==> src/rtl/sr_bank.sv <==
`default_nettype none
// ============================================================================
// Module   : sr_bank
// Purpose  : Bank of WIDTH independent set/reset latches with input synchronizers.
//            Optional debounce filter is enabled by defining SR_BANK_DEBOUNCE_EN.
// Revision : 1.0 - initial release
// ============================================================================
module sr_bank #(
  parameter int WIDTH     = 4,
  parameter int MODE      = 0,
  parameter int DB_CYCLES = 16
) (
  input  logic             clk,
  input  logic             reset_n,
  input  logic [WIDTH-1:0] s,
  input  logic [WIDTH-1:0] r,
  output logic [WIDTH-1:0] q,
  output logic [WIDTH-1:0] qn,
  output logic [WIDTH-1:0] rise,
  output logic [WIDTH-1:0] fall
);

  localparam int MODE_RESET_DOM = 0;
  localparam int MODE_SET_DOM   = 1;
  localparam int MODE_TOGGLE    = 2;
  localparam int NB             = 2 * WIDTH;

  if (WIDTH < 1 || WIDTH > 32) begin : g_bad_width
    $error("sr_bank: WIDTH must be in 1..32");
  end
  if (MODE < MODE_RESET_DOM || MODE > MODE_TOGGLE) begin : g_bad_mode
    $error("sr_bank: MODE must be 0, 1 or 2");
  end
  if (DB_CYCLES < 2 || DB_CYCLES > 65535) begin : g_bad_db
    $error("sr_bank: DB_CYCLES must be in 2..65535");
  end

  // Set requests occupy the low half, reset requests the high half.
  logic [NB-1:0]    meta_d, meta_q, sync_d, sync_q;
  logic [NB-1:0]    filt;
  logic [WIDTH-1:0] set_f, rst_f;
  logic [WIDTH-1:0] q_d, q_q, both_d, both_q, q_dly_d, q_dly_q;
  logic [WIDTH-1:0] rise_d, rise_q, fall_d, fall_q;

  always_comb begin
    meta_d = {r, s};
    sync_d = meta_q;
  end

  always_ff @(posedge clk or negedge reset_n) begin
    if (!reset_n) begin
      meta_q <= '0;
      sync_q <= '0;
    end else begin
      meta_q <= meta_d;
      sync_q <= sync_d;
    end
  end

`ifdef SR_BANK_DEBOUNCE_EN
  localparam int              CNT_W    = $clog2(DB_CYCLES);
  localparam logic [CNT_W-1:0] CNT_LAST = CNT_W'(DB_CYCLES - 1);

  logic [NB-1:0]    filt_d, filt_q;
  logic [CNT_W-1:0] cnt_d [NB];
  logic [CNT_W-1:0] cnt_q [NB];

  // Any cycle where synced matches filtered restarts that bit's window.
  always_comb begin
    filt_d = filt_q;
    for (int i = 0; i < NB; i++) begin
      cnt_d[i] = '0;
      if (sync_q[i] != filt_q[i]) begin
        if (cnt_q[i] == CNT_LAST) begin
          filt_d[i] = sync_q[i];
        end else begin
          cnt_d[i] = cnt_q[i] + 1'b1;
        end
      end
    end
  end

  always_ff @(posedge clk or negedge reset_n) begin
    if (!reset_n) begin
      filt_q <= '0;
      for (int i = 0; i < NB; i++) cnt_q[i] <= '0;
    end else begin
      filt_q <= filt_d;
      for (int i = 0; i < NB; i++) cnt_q[i] <= cnt_d[i];
    end
  end

  assign filt = filt_q;
`else
  assign filt = sync_q;
`endif

  assign set_f = filt[WIDTH-1:0];
  assign rst_f = filt[NB-1:WIDTH];

  always_comb begin
    both_d  = set_f & rst_f;
    q_dly_d = q_q;
    rise_d  = q_q & ~q_dly_q;
    fall_d  = ~q_q & q_dly_q;
    q_d     = q_q;
    for (int i = 0; i < WIDTH; i++) begin
      case ({set_f[i], rst_f[i]})
        2'b10: q_d[i] = 1'b1;
        2'b01: q_d[i] = 1'b0;
        2'b11: begin
          if (MODE == MODE_SET_DOM) begin
            q_d[i] = 1'b1;
          end else if (MODE == MODE_TOGGLE) begin
            // Toggle only on the first cycle both requests are seen together.
            q_d[i] = both_q[i] ? q_q[i] : ~q_q[i];
          end else begin
            q_d[i] = 1'b0;
          end
        end
        default: q_d[i] = q_q[i];
      endcase
    end
  end

  always_ff @(posedge clk or negedge reset_n) begin
    if (!reset_n) begin
      q_q     <= '0;
      both_q  <= '0;
      q_dly_q <= '0;
      rise_q  <= '0;
      fall_q  <= '0;
    end else begin
      q_q     <= q_d;
      both_q  <= both_d;
      q_dly_q <= q_dly_d;
      rise_q  <= rise_d;
      fall_q  <= fall_d;
    end
  end

  assign q    = q_q;
  assign qn   = ~q_q;
  assign rise = rise_q;
  assign fall = fall_q;

endmodule
`default_nettype wire
==> config.mk <==
export PLATFORM = asap7
export DESIGN_NAME = sr_bank
export DESIGN_NICKNAME = d
export VERILOG_FILES = /design/src/rtl/sr_bank.sv
export SDC_FILE = /design/constraint.sdc
export NUM_CORES = 1
export LEC_CHECK = 0
export BUFFER_PORTS_ARGS = -buffer_cell BUFx2_ASAP7_75t_R
export CORE_MARGIN = 0.5
export CORE_UTILIZATION = 40
export CORNER = TC
export DETAILED_ROUTE_END_ITERATION = 8
export GPL_TIMING_DRIVEN = 0
export PLACE_DENSITY = 0.66
export SYNTH_ARGS = -nofsm -noshare
export SYNTH_HDL_FRONTEND = slang
export SYNTH_SLANG_ARGS = --single-unit
export TNS_END_PERCENT = 20
==> constraint.sdc <==
# times in ps, capacitances in fF
create_clock -name clk -period 100 [get_ports clk]
set_input_delay 10 -clock clk [delete_from_list [all_inputs] [get_ports clk]]
set_output_delay 10 -clock clk [all_outputs]
set_load 1 [all_outputs]
==> impl_summary.md, run 1 <==
Setup path
Traced cell by cell, the critical path runs through INVx4 > BUFx6f. The type of the setup path with the least slack is flop to output port. STA puts the critical path data required time at 90 ps.

Along the worst path, the maximum fanout reaches 2. The number of buffers and inverters on the critical path is 2. The biggest cell delay along the critical path is 75 ps. The worst setup path is launched from a flop. Grouping stages by cell kind, the critical path spends the most delay in flip-flops. The data arrival time of the worst path is 155 ps. The slowest stage of the critical path belongs to the cell DFFASRHQNx1_ASAP7_75t_R. The endpoint type of the worst setup path is an output port.

STA
The final-report setup violation count is 32. The maximum achievable frequency is 6080 MHz. The final clock period utilization by the worst path is 165%. The least setup slack across all paths after layout is -64.5 ps. The setup clock skew after layout is 3.42 ps.

The tightest hold margin is 9.15 ps. Setup repair after global routing could not meet its margin everywhere. The remaining max-slew budget at the tightest pin is 59.6%. The final-report max-slew violation count is 0. The count of final hold-check violations is 0. The setup TNS is -1542 ps.

For the pin with the worst max-slew slack, the measured transition is 129 ps. The smallest clock period supported by the final layout is computed as 165 ps.

Power
The net switching power figure is 165 uW. The internal power of the cells totals 463 uW. Per report_power, the clock group accounts for 34.5% of the total. In this run, the combinational gates consume 15.0% of the power. In this run the power density over the cells is 27700 mW/mm^2. Sequential cells account for 50.5% of the total power. The net switching fraction of the power is 26.2%. The static leakage is 0.0140 uW.

The peak supply drop is 7.22 mV.

Finish
From synthesis to final layout, the design area changed by 56.5%. The filler cell count is 172. Registers take 12.1 sq um. At the end of the flow the core is filled with cells to 64.3%. The finished layout holds 209 standard cells, fillers aside. The repair_antennas step left the layout with diodes totalling 0.

The ratio of cells with drive above 1 in the final layout is 46.7%. The number of nets in the finished design is 174. Summing all multi-input logic gate instances after layout gives 1.11 sq um.

Route
The post-detailed-routing wire length is 175 um. After detailed routing, the number of remaining DRC violations is 0. After the first detailed-routing iteration, the DRC count stood at 43. Across all layers, the routed design uses 839 vias.

After detailed routing, the average wire length per cell comes to 0.837 um. In this run the remaining antenna-violating nets after routing total 0. The count of TritonRoute iterations in the first routing pass is 3. In the routed layout, each cell is associated on average with a via count of 4.01.

Yosys
The part of the Yosys area used for sequential elements is 83.6%. For this run, the number of Yosys warnings is 1. The share of the synthesized area in the top cell type is 83.6%. After synthesis the netlist holds a flip-flop and latch count of 32.

The cell area that synthesis handed to floorplanning was 14.5 sq um. After technology mapping, the gate count stands at 69. After synthesis, the netlist uses 7 different library cells. The largest total area in the synthesized netlist belongs to DFFASRHQNx1_ASAP7_75t_R. The per-instance average area after synthesis is 0.210 sq um. Sorting the synthesized cells by area gives the leading types as DFFASRHQNx1_ASAP7_75t_R 84%, INVx1_ASAP7_75t_R 6.0%, OA21x2_ASAP7_75t_R 2.8%, AND2x2_ASAP7_75t_R 2.4%, INVx4_ASAP7_75t_R 2.4%.

Clock tree
The total clock sinks is 32. Clock-pin slew was measured on the worst setup and hold paths at 27 ps. The number of buffers between clock root and the deepest sink is 2. The clock latency reported for the late side of the worst-skew pair is 48 ps. The library cell used as clock root buffer is BUFx2_ASAP7_75t_R. The clock tree synthesis step divided the H-tree into 2 levels. The TritonCTS clock tree is done. Counting the buffers created by CTS gives 5.

Placed design
Counting tap cells, the placed design contains a total of 169 instances. The number of port buffers is 25. Routability-driven placement finished with a final weighted congestion of 0.490. The wire-length estimate of the detail-placed layout is 105 um.

Floorplan
The die extent in x is 7.02 um. The floorplan core area is 35.3 sq um. For this design the top-level I/O count stands at 26. The number of standard-cell rows in the floorplan is 22. The starting utilization of the core area is 41.1%. The die boundary height is 7.02 um.

The area of the die is 49.3 sq um.

Status
The checks that failed: negative setup slack. The flow ran to the end, but the final reports show violations.

GRT
The largest net degree at the start of global routing is 33. The leftover overflow at the end of global routing is 0. The global-route wire length before repair is 323 um. The number of global-route vias before repair is 839. Global routing consumed, over all layers together, 5.42% of the routing resources.

Hold path
The tightest min-delay check is of the primary input to flop type.

Flow run
The tool flagged a number of max-cap violations equal to 0.
## cells by family after synthesis
group / after synthesis / share of synthesized area, %
compound gates: 4 / 2.81
other cells: 1 / 0.302
flops: 32 / 83.6
simple gates: 8 / 4.82
buf+inv: 24 / 8.44
## synth_stat cells
cell type	n
INVx4_ASAP7_75t_R	4
TIEHIx1_ASAP7_75t_R	1
AND2x2_ASAP7_75t_R	4
OA21x2_ASAP7_75t_R	4
DFFASRHQNx1_ASAP7_75t_R	32
NOR2x1_ASAP7_75t_R	4
INVx1_ASAP7_75t_R	20
## sequential cells by signal (all words and copies together) (netlist names)
name     flops
meta_q       8
fall         4
filt         8
q            4
rise         4
q_dly_q      4
## final cells by class
| type | instances | share of cell area, % |
|---|---|---|
| Timing Repair Buffer | 57 | 21.5 |
| Clock buffer | 8 | 3.02 |
| Tie cell | 32 | 6.17 |
| Multi-Input combinational cell | 12 | 4.88 |
| Sequential cell | 32 | 53.4 |
| Inverter | 24 | 5.39 |
| Tap cell | 44 | 5.65 |
## final timing paths
kind	from	end	slack, ps	cells after the start
worst min register to register	meta_q[0]$_DFF_PN0_	filt[0]$_DFF_PN0_	46	1
worst max-delay path	q[1]$_DFFE_PN0P_	q[1]	-65	2
max in group asynchronous	reset_n	fall[0]$_DFF_PN0_	59	3
worst max register to register	q[3]$_DFFE_PN0P_	q[3]$_DFFE_PN0P_	-59	4
min in group asynchronous	reset_n	meta_q[7]$_DFF_PN0_	10	3
worst min-delay path	s[2]	meta_q[2]$_DFF_PN0_	9	4
## worst register-to-register path: cells and delay by family, from the launching register on
family                 cells  stage delay [ps]
flip-flops                 1               75
AO/OA/AOI/OAI              1               21
buffers and inverters      3               50
## power by group through the flow
stage,combinational (uW),sequential (uW),clock (uW)
6_report,94.5,317,217
3_5_place_dp,58.7,326,0
3_3_place_gp,57.4,325,0
2_1_floorplan,29.7,325,0
4_1_cts,90.3,317,222
5_1_grt,99.7,318,236
## routing by layer
metal / global-route usage, % / wire length (um)
M6: 0 / 0
M5: 3.35 / 8
M4: 3.07 / 14
M3: 11.2 / 98
M2: 9.26 / 54
M7: 0 / 0
## metrics by stage
step,area (sq um),power [uW],setup slack (ps)
final,22.7,628,-64.5
after detailed placement,19.0,384,-26.6
after CTS,22.4,629,-66.2
after global placement,19.0,383,-23.2
after global routing,22.7,654,-72.4
after floorplan,15.9,355,-25.4
## placed cells by master (no fill, tap or decap), drive strengths merged
cell,count
AND2,4
NOR2,4
OA21,4
INV,24
DFFASRHQN,32
BUF,65
TIEHI,32
## timing repair
item	CTS	global route
endpoints found under the setup margin	32	32
gates resized for setup	21	2
setup buffers	4	2
hold buffers	26	0
endpoints found under the hold margin	40	0
(Power assumes the default switching activity.)
==> run 2: changes to the inputs <==
--- a/config.mk
+++ b/config.mk
@@ -12,7 +12,8 @@
 export DETAILED_ROUTE_END_ITERATION = 8
 export GPL_TIMING_DRIVEN = 0
 export PLACE_DENSITY = 0.66
+export SETUP_SLACK_MARGIN = 5.0
 export SYNTH_ARGS = -nofsm -noshare
 export SYNTH_HDL_FRONTEND = slang
 export SYNTH_SLANG_ARGS = --single-unit
-export TNS_END_PERCENT = 20
+export TNS_END_PERCENT = 5
==> impl_summary.md, run 2 (synthesis results as in run 1) <==
STA
The remaining max-slew budget at the tightest pin is 59.6%. The count of final hold-check violations was 0. The worst-margin pin slew is 129 ps. The clock arrives with 3.42 ps of skew.

Setup violations remaining at the end of the flow were counted as 32. The final-report max-slew violation count was 0. Setup repair after global routing could not meet its margin everywhere.

Across all setup checks in the final design, the least slack found is -64.6 ps. Of the available clock period, the critical path in the final layout requires 165%. The routed design could run at a clock period as short as 165 ps. For this run, the top clock speed supported by timing is 6070 MHz. The tightest hold margin is 9.15 ps.

Floorplan
The count of pins on the block boundary is 26. The floorplan step defined a die boundary enclosing 49.3 sq um. The number of standard-cell rows in the floorplan is 22. The starting utilization of the core area is 41.1%. The die boundary height is 7.02 um.

The die extent in x is 7.02 um. In this run the standard cell core region covers 35.3 sq um.

Clock tree
The number of buffers between clock root and the deepest sink is 2. The total clock sinks is 32. TritonCTS built the clock tree. After clock tree synthesis, the clock-pin slew on the worst setup and hold paths is 27 ps. Clock tree synthesis selected as its root buffer the cell BUFx2_ASAP7_75t_R. The number of buffers added by the clock tree synthesis step is 5. The clock tree synthesis step divided the H-tree into 2 levels. The clock latency reported for the late side of the worst-skew pair is 48 ps.

GRT
Summed over all layers, the global routing overflow is 0. The global-route wire length before repair is 322 um. The combined global-route utilization of all metal layers is 5.40%. The largest net degree at the start of global routing is 33.

The number of global-route vias before repair is 831.

Finish
The number of nets in the finished design is 173. In the layout the commonest cells are 46 x BUFx2_ASAP7_75t_R, 32 x DFFASRHQNx1_ASAP7_75t_R, 32 x TIEHIx1_ASAP7_75t_R. In the final layout, the share of cells above drive strength 1 is 46.3%.

The filler cell count is 174. Relative to the synthesized area, the layout overhead comes to 54.6%. The post-layout instance count excluding filler cells is 208.

Leaving out fill and tap cells, the most frequent cell in the layout is BUFx2_ASAP7_75t_R. 0 antenna diodes ended up in the layout.

Route
The count of routing violations after the opening detailed-route iteration is 43. The count of TritonRoute iterations in the first routing pass is 3. The final antenna-violating net count is 0. After detailed routing, the number of vias per cell comes to 4.03. The mean routed wirelength per cell is 0.832 um. In the routed design, unresolved DRC markers number 0. For this block, the via count after detailed routing is 838.

The final layout contains routed wiring with a total length of 173 um.

Setup path
STA classifies the critical path startpoint as a flop. The critical path in this run is classified as flop to output port. The launching instance or port of the critical path is q[3]$_DFFE_PN0P_. The endpoint of the lowest-slack register-to-register path is rise[0]$_DFF_PN0_. The maximum fanout along the worst path is 2. The required time at the worst-slack endpoint is 90 ps. The slack of the worst reg-to-reg path is -56 ps. The endpoint type of the worst setup path is an output port. For the worst flop-to-flop path, the logic depth is 4. The data arrival time of the worst path is 155 ps. The most critical setup path has its endpoint at q[3]. In this run the critical register-to-register path is launched from q[0]$_DFFE_PN0P_.

Placed design
The number of port buffers is 25. The placer's final routability congestion estimate is 0.490. Once detailed placement completed, the half-perimeter wirelength came to 105 um. Counting tap cells, the placed design contains a total of 169 instances.

Flow run
The number of violations of the max-capacitance limit is 0.

Power
Power spread over the standard cell area amounts to 27800 mW/mm^2. The peak supply drop is 7.19 mV. The static leakage is 0.0135 uW.

Status
The run finished, with violations left. The checks that failed: negative setup slack.

Hold path
The kind of path behind the tightest hold check is primary input to flop.
run 2: through the flow:
stage                     setup WS [ps]  cell area [sq um]  total power (uW)  TNS (ps)  utilization [%]
after floorplan                   -25.4               15.9               355      -299                -
after global placement            -23.2               19.0               383      -335             53.8
after detailed placement          -26.6               19.0               384      -369             53.8
after CTS                         -66.2               22.3               626     -1430             63.1
after global routing              -72.1               22.4               649     -1642             63.6
final                             -64.6               22.4               623     -1469             63.6
run 2: how the worst min path moves through the flow:
stage | to | depth (start not counted) | from | slack, ps
after floorplan | fall[0]$_DFF_PN0_ | 0 | reset_n | -11
after global placement | meta_q[5]$_DFF_PN0_ | 1 | r[1] | 15
after detailed placement | meta_q[2]$_DFF_PN0_ | 1 | s[2] | 15
after CTS | meta_q[2]$_DFF_PN0_ | 4 | s[2] | 6
after global routing | meta_q[7]$_DFF_PN0_ | 4 | r[3] | 4
final | meta_q[2]$_DFF_PN0_ | 4 | s[2] | 9
run 2: routing by layer:
metal	track usage [%]	wire (um)	vias to the layer above
M7	0	0	-
M6	0	0	0
M5	3.35	8	0
M4	2.98	13	12
M3	11.1	96	37
M2	9.34	55	448
M1	-	-	341
run 2: critical path, cell delays in order (launching register included):
cell                     delay, ps
DFFASRHQNx1_ASAP7_75t_R         75
INVx4_ASAP7_75t_R               13
BUFx3_ASAP7_75t_R               18
run 2: repair_timing:
| action | 4_1_cts | 5_1_grt |
|---|---|---|
| gates resized for setup | 18 | 1 |
| pin swaps | 0 | 0 |
| setup endpoints to repair | 32 | 32 |
| endpoints found under the hold margin | 40 | 0 |
| hold buffers | 26 | 0 |
| setup buffers | 4 | 1 |
run 2: power by group:
part           switching, uW  internal (uW)  leakage (uW)
registers               10.5            306       0.00551
logic                   40.1           49.9       0.00726
clock network            113            103      0.000716
run 2: final cells by class:
cell class                      instances  area, sq um  area share [%]
Inverter                               24         1.22            5.46
Tie cell                               32         1.40            6.24
Timing Repair Buffer                   56         4.59            20.5
Sequential cell                        32         12.1            54.1
Tap cell                               44         1.28            5.72
Multi-Input combinational cell         12         1.11            4.94
Clock buffer                            8        0.685            3.06
==> run 3: changes to the inputs <==
--- a/config.mk
+++ b/config.mk
@@ -7,11 +7,11 @@
 export LEC_CHECK = 0
 export BUFFER_PORTS_ARGS = -buffer_cell BUFx2_ASAP7_75t_R
 export CORE_MARGIN = 0.5
-export CORE_UTILIZATION = 40
+export CORE_UTILIZATION = 35
 export CORNER = TC
+export CTS_BUF_LIST = BUFx16f_ASAP7_75t_R
 export DETAILED_ROUTE_END_ITERATION = 8
 export GPL_TIMING_DRIVEN = 0
-export PLACE_DENSITY = 0.66
 export SETUP_SLACK_MARGIN = 5.0
 export SYNTH_ARGS = -nofsm -noshare
 export SYNTH_HDL_FRONTEND = slang
==> impl_summary.md, run 3 (synthesis results as in run 1) <==
Route
The count of routing violations after the opening detailed-route iteration is 18. The detailed-route via count is 785. The final routed DRC violation total is 0.

The mean routed wirelength per cell is 0.795 um. In the routed layout, each cell is associated on average with a via count of 3.93. The post-detailed-routing wire length is 159 um. The count of TritonRoute iterations in the first routing pass is 2.

The final antenna-violating net count is 0.

Setup path
The critical path goes through INVx4 > BUFx3. For the worst setup path, the data required time is 90 ps. Data arrives at the worst endpoint at 139 ps. STA classifies the critical path endpoint as an output port. For the worst flop-to-flop path, the logic depth is 3. On the critical path the largest part of the delay comes from flip-flops. The critical path runs through a total of 2 cells.

The critical-path cell with the highest stage delay is DFFASRHQNx1_ASAP7_75t_R. In this run the worst path has a maximum fanout of 2. The worst setup path is launched from a flop. The type of the setup path with the least slack is flop to output port. For this run, the slowest stage of the critical path takes 69 ps. The number of buffers and inverters on the critical path is 2.

Power
The net switching power figure is 200 uW. The analysis attributes to cell leakage a power of 0.0146 uW. The sequential group share of total power is 35.5%. Combinational cells account for 9.0% of the total power. The net switching fraction of the power is 22.1%. The peak supply drop is 13.7 mV.

Cell internal power was estimated by the tool at 704 uW. Power spread over the standard cell area amounts to 39800 mW/mm^2. Per report_power, the clock group accounts for 55.5% of the total.

STA
For the finished layout, the period the worst path requires is 149 ps. The final clock period utilization by the worst path is 149%. The worst pin sits at a relative slew slack of 58.6%. The tightest hold margin is 7.16 ps.

For the final database, setup skew stands at 1.94 ps. The final-report max-slew violation count was 0. For the pin with the worst max-slew slack, the measured transition is 132 ps. The maximum achievable frequency is 6700 MHz. The final-report setup violation count is 32. The least setup slack across all paths after layout is -49.2 ps. Setup repair after global routing could not meet its margin everywhere.

The count of final hold-check violations is 0.

Status
The flow ran to the end, but the final reports show violations. The checks that failed: negative setup slack.

Finish
In the final layout, the share of cells above drive strength 1 is 41.6%. The area growth from synthesis to final layout is 56.8%. The number of antenna diodes in the final layout is 0. The number of nets in the finished design is 163. In the layout the commonest cells are 32 x DFFASRHQNx1_ASAP7_75t_R, 32 x TIEHIx1_ASAP7_75t_R, 30 x BUFx2_ASAP7_75t_R.

Cells fill 57.5% of the core in the end.

Clock tree
The TritonCTS clock tree is done. The number of H-tree levels is 2. Clock-pin slew was measured on the worst setup and hold paths at 9 ps. For this design, the sink count on the clock tree is 32.

The number of clock buffers added by TritonCTS is 5. Clock tree synthesis selected as its root buffer the cell BUFx16f_ASAP7_75t_R. The number of buffers between clock root and the deepest sink is 2.

The clock latency reported for the late side of the worst-skew pair is 39 ps.

Flow run
The number of violations of the max-capacitance limit is 0.

GRT
After global routing the overflow that remains totals 0. The number of global-route vias before repair is 817. Entering global routing, the biggest net connects 33 pins. The global-route wire length before repair is 306 um. Across every metal layer, demand over resource in global routing totals 4.50%.

Placed design
The placer's final routability congestion estimate is 0.475. The total half-perimeter wirelength after legalization and detailed placement is 107 um. Timing analysis after detailed placement gives a worst setup slack of -25.0 ps. Buffers placed on the I/O ports in this run total 25.

Floorplan
The die extent in x is 7.44 um. For this design the top-level I/O count stands at 26. Row generation in the floorplan step produced 23 rows. The die is 7.44 um tall. Once the floorplan was initialized, standard cells occupied 36.7% of the core. The floorplan core area is 39.6 sq um. The die covers 55.3 sq um.

Hold path
The path class of the tightest hold or removal check is primary input to flop. Along the worst hold path, the cell count comes to 3.
==> run 3: layout make-up <==
cell class,count,area (sq um)
clock inverter,3,0.146
sequential,32,12.1
timing repair buffer,46,3.79
inverter,24,1.22
multi-input combinational,12,1.11
clock buffer,5,1.60
tap,46,1.34
fill,213,16.8
tie,32,1.40
==> run 3: power by group through the flow <==
stage	combinational [uW]	sequential, uW	clock [uW]
2_1_floorplan	29.7	325	0
3_3_place_gp	57.5	325	0
3_5_place_dp	58.7	326	0
4_1_cts	80.9	322	511
5_1_grt	86.6	322	525
6_report	81.3	321	502
==> run 3: final timing paths <==
kind,startpoint,slack [ps],end
setup / recovery,q[2]$_DFFE_PN0P_,-49,q[2]
hold / removal,s[1],7,meta_q[1]$_DFF_PN0_
setup reg to reg,q[0]$_DFFE_PN0P_,-42,q[0]$_DFFE_PN0P_
hold reg to reg,meta_q[2]$_DFF_PN0_,47,filt[2]$_DFF_PN0_
max in group asynchronous,reset_n,62,q_dly_q[2]$_DFF_PN0_
min in group asynchronous,reset_n,10,fall[0]$_DFF_PN0_
==> run 3: per-stage QoR <==
stage	area [sq um]	setup TNS (ps)	total power (uW)	instances
2_1_floorplan	15.9	-299	355	100
5_1_grt	22.7	-1249	934	200
3_3_place_gp	19.0	-333	383	171
4_1_cts	22.7	-1157	914	200
6_report	22.7	-1142	905	200
3_5_place_dp	19.0	-364	384	171
==> run 3: what timing repair did <==
item,4_1_cts,5_1_grt
endpoints found under the hold margin,40,0
gates resized for setup,15,2
hold buffers,17,0
cloned,0,0
endpoints found under the setup margin,32,32
setup buffers,4,0
==> run 3: layer usage <==
metal | vias to the layer above | global-route usage (%) | wire (um)
M7 | - | 0 | 0
M6 | 0 | 0 | 0
M5 | 0 | 2.18 | 7
M4 | 13 | 3.99 | 18
M3 | 33 | 9.24 | 84
M2 | 418 | 6.87 | 49
M1 | 321 | - | -
==> run 3: worst reg2reg max path: cells and delay by family (launching register included) <==
family	cells	stage delay [ps]
AO/OA/AOI/OAI	1	22
buffers and inverters	2	35
flip-flops	1	69
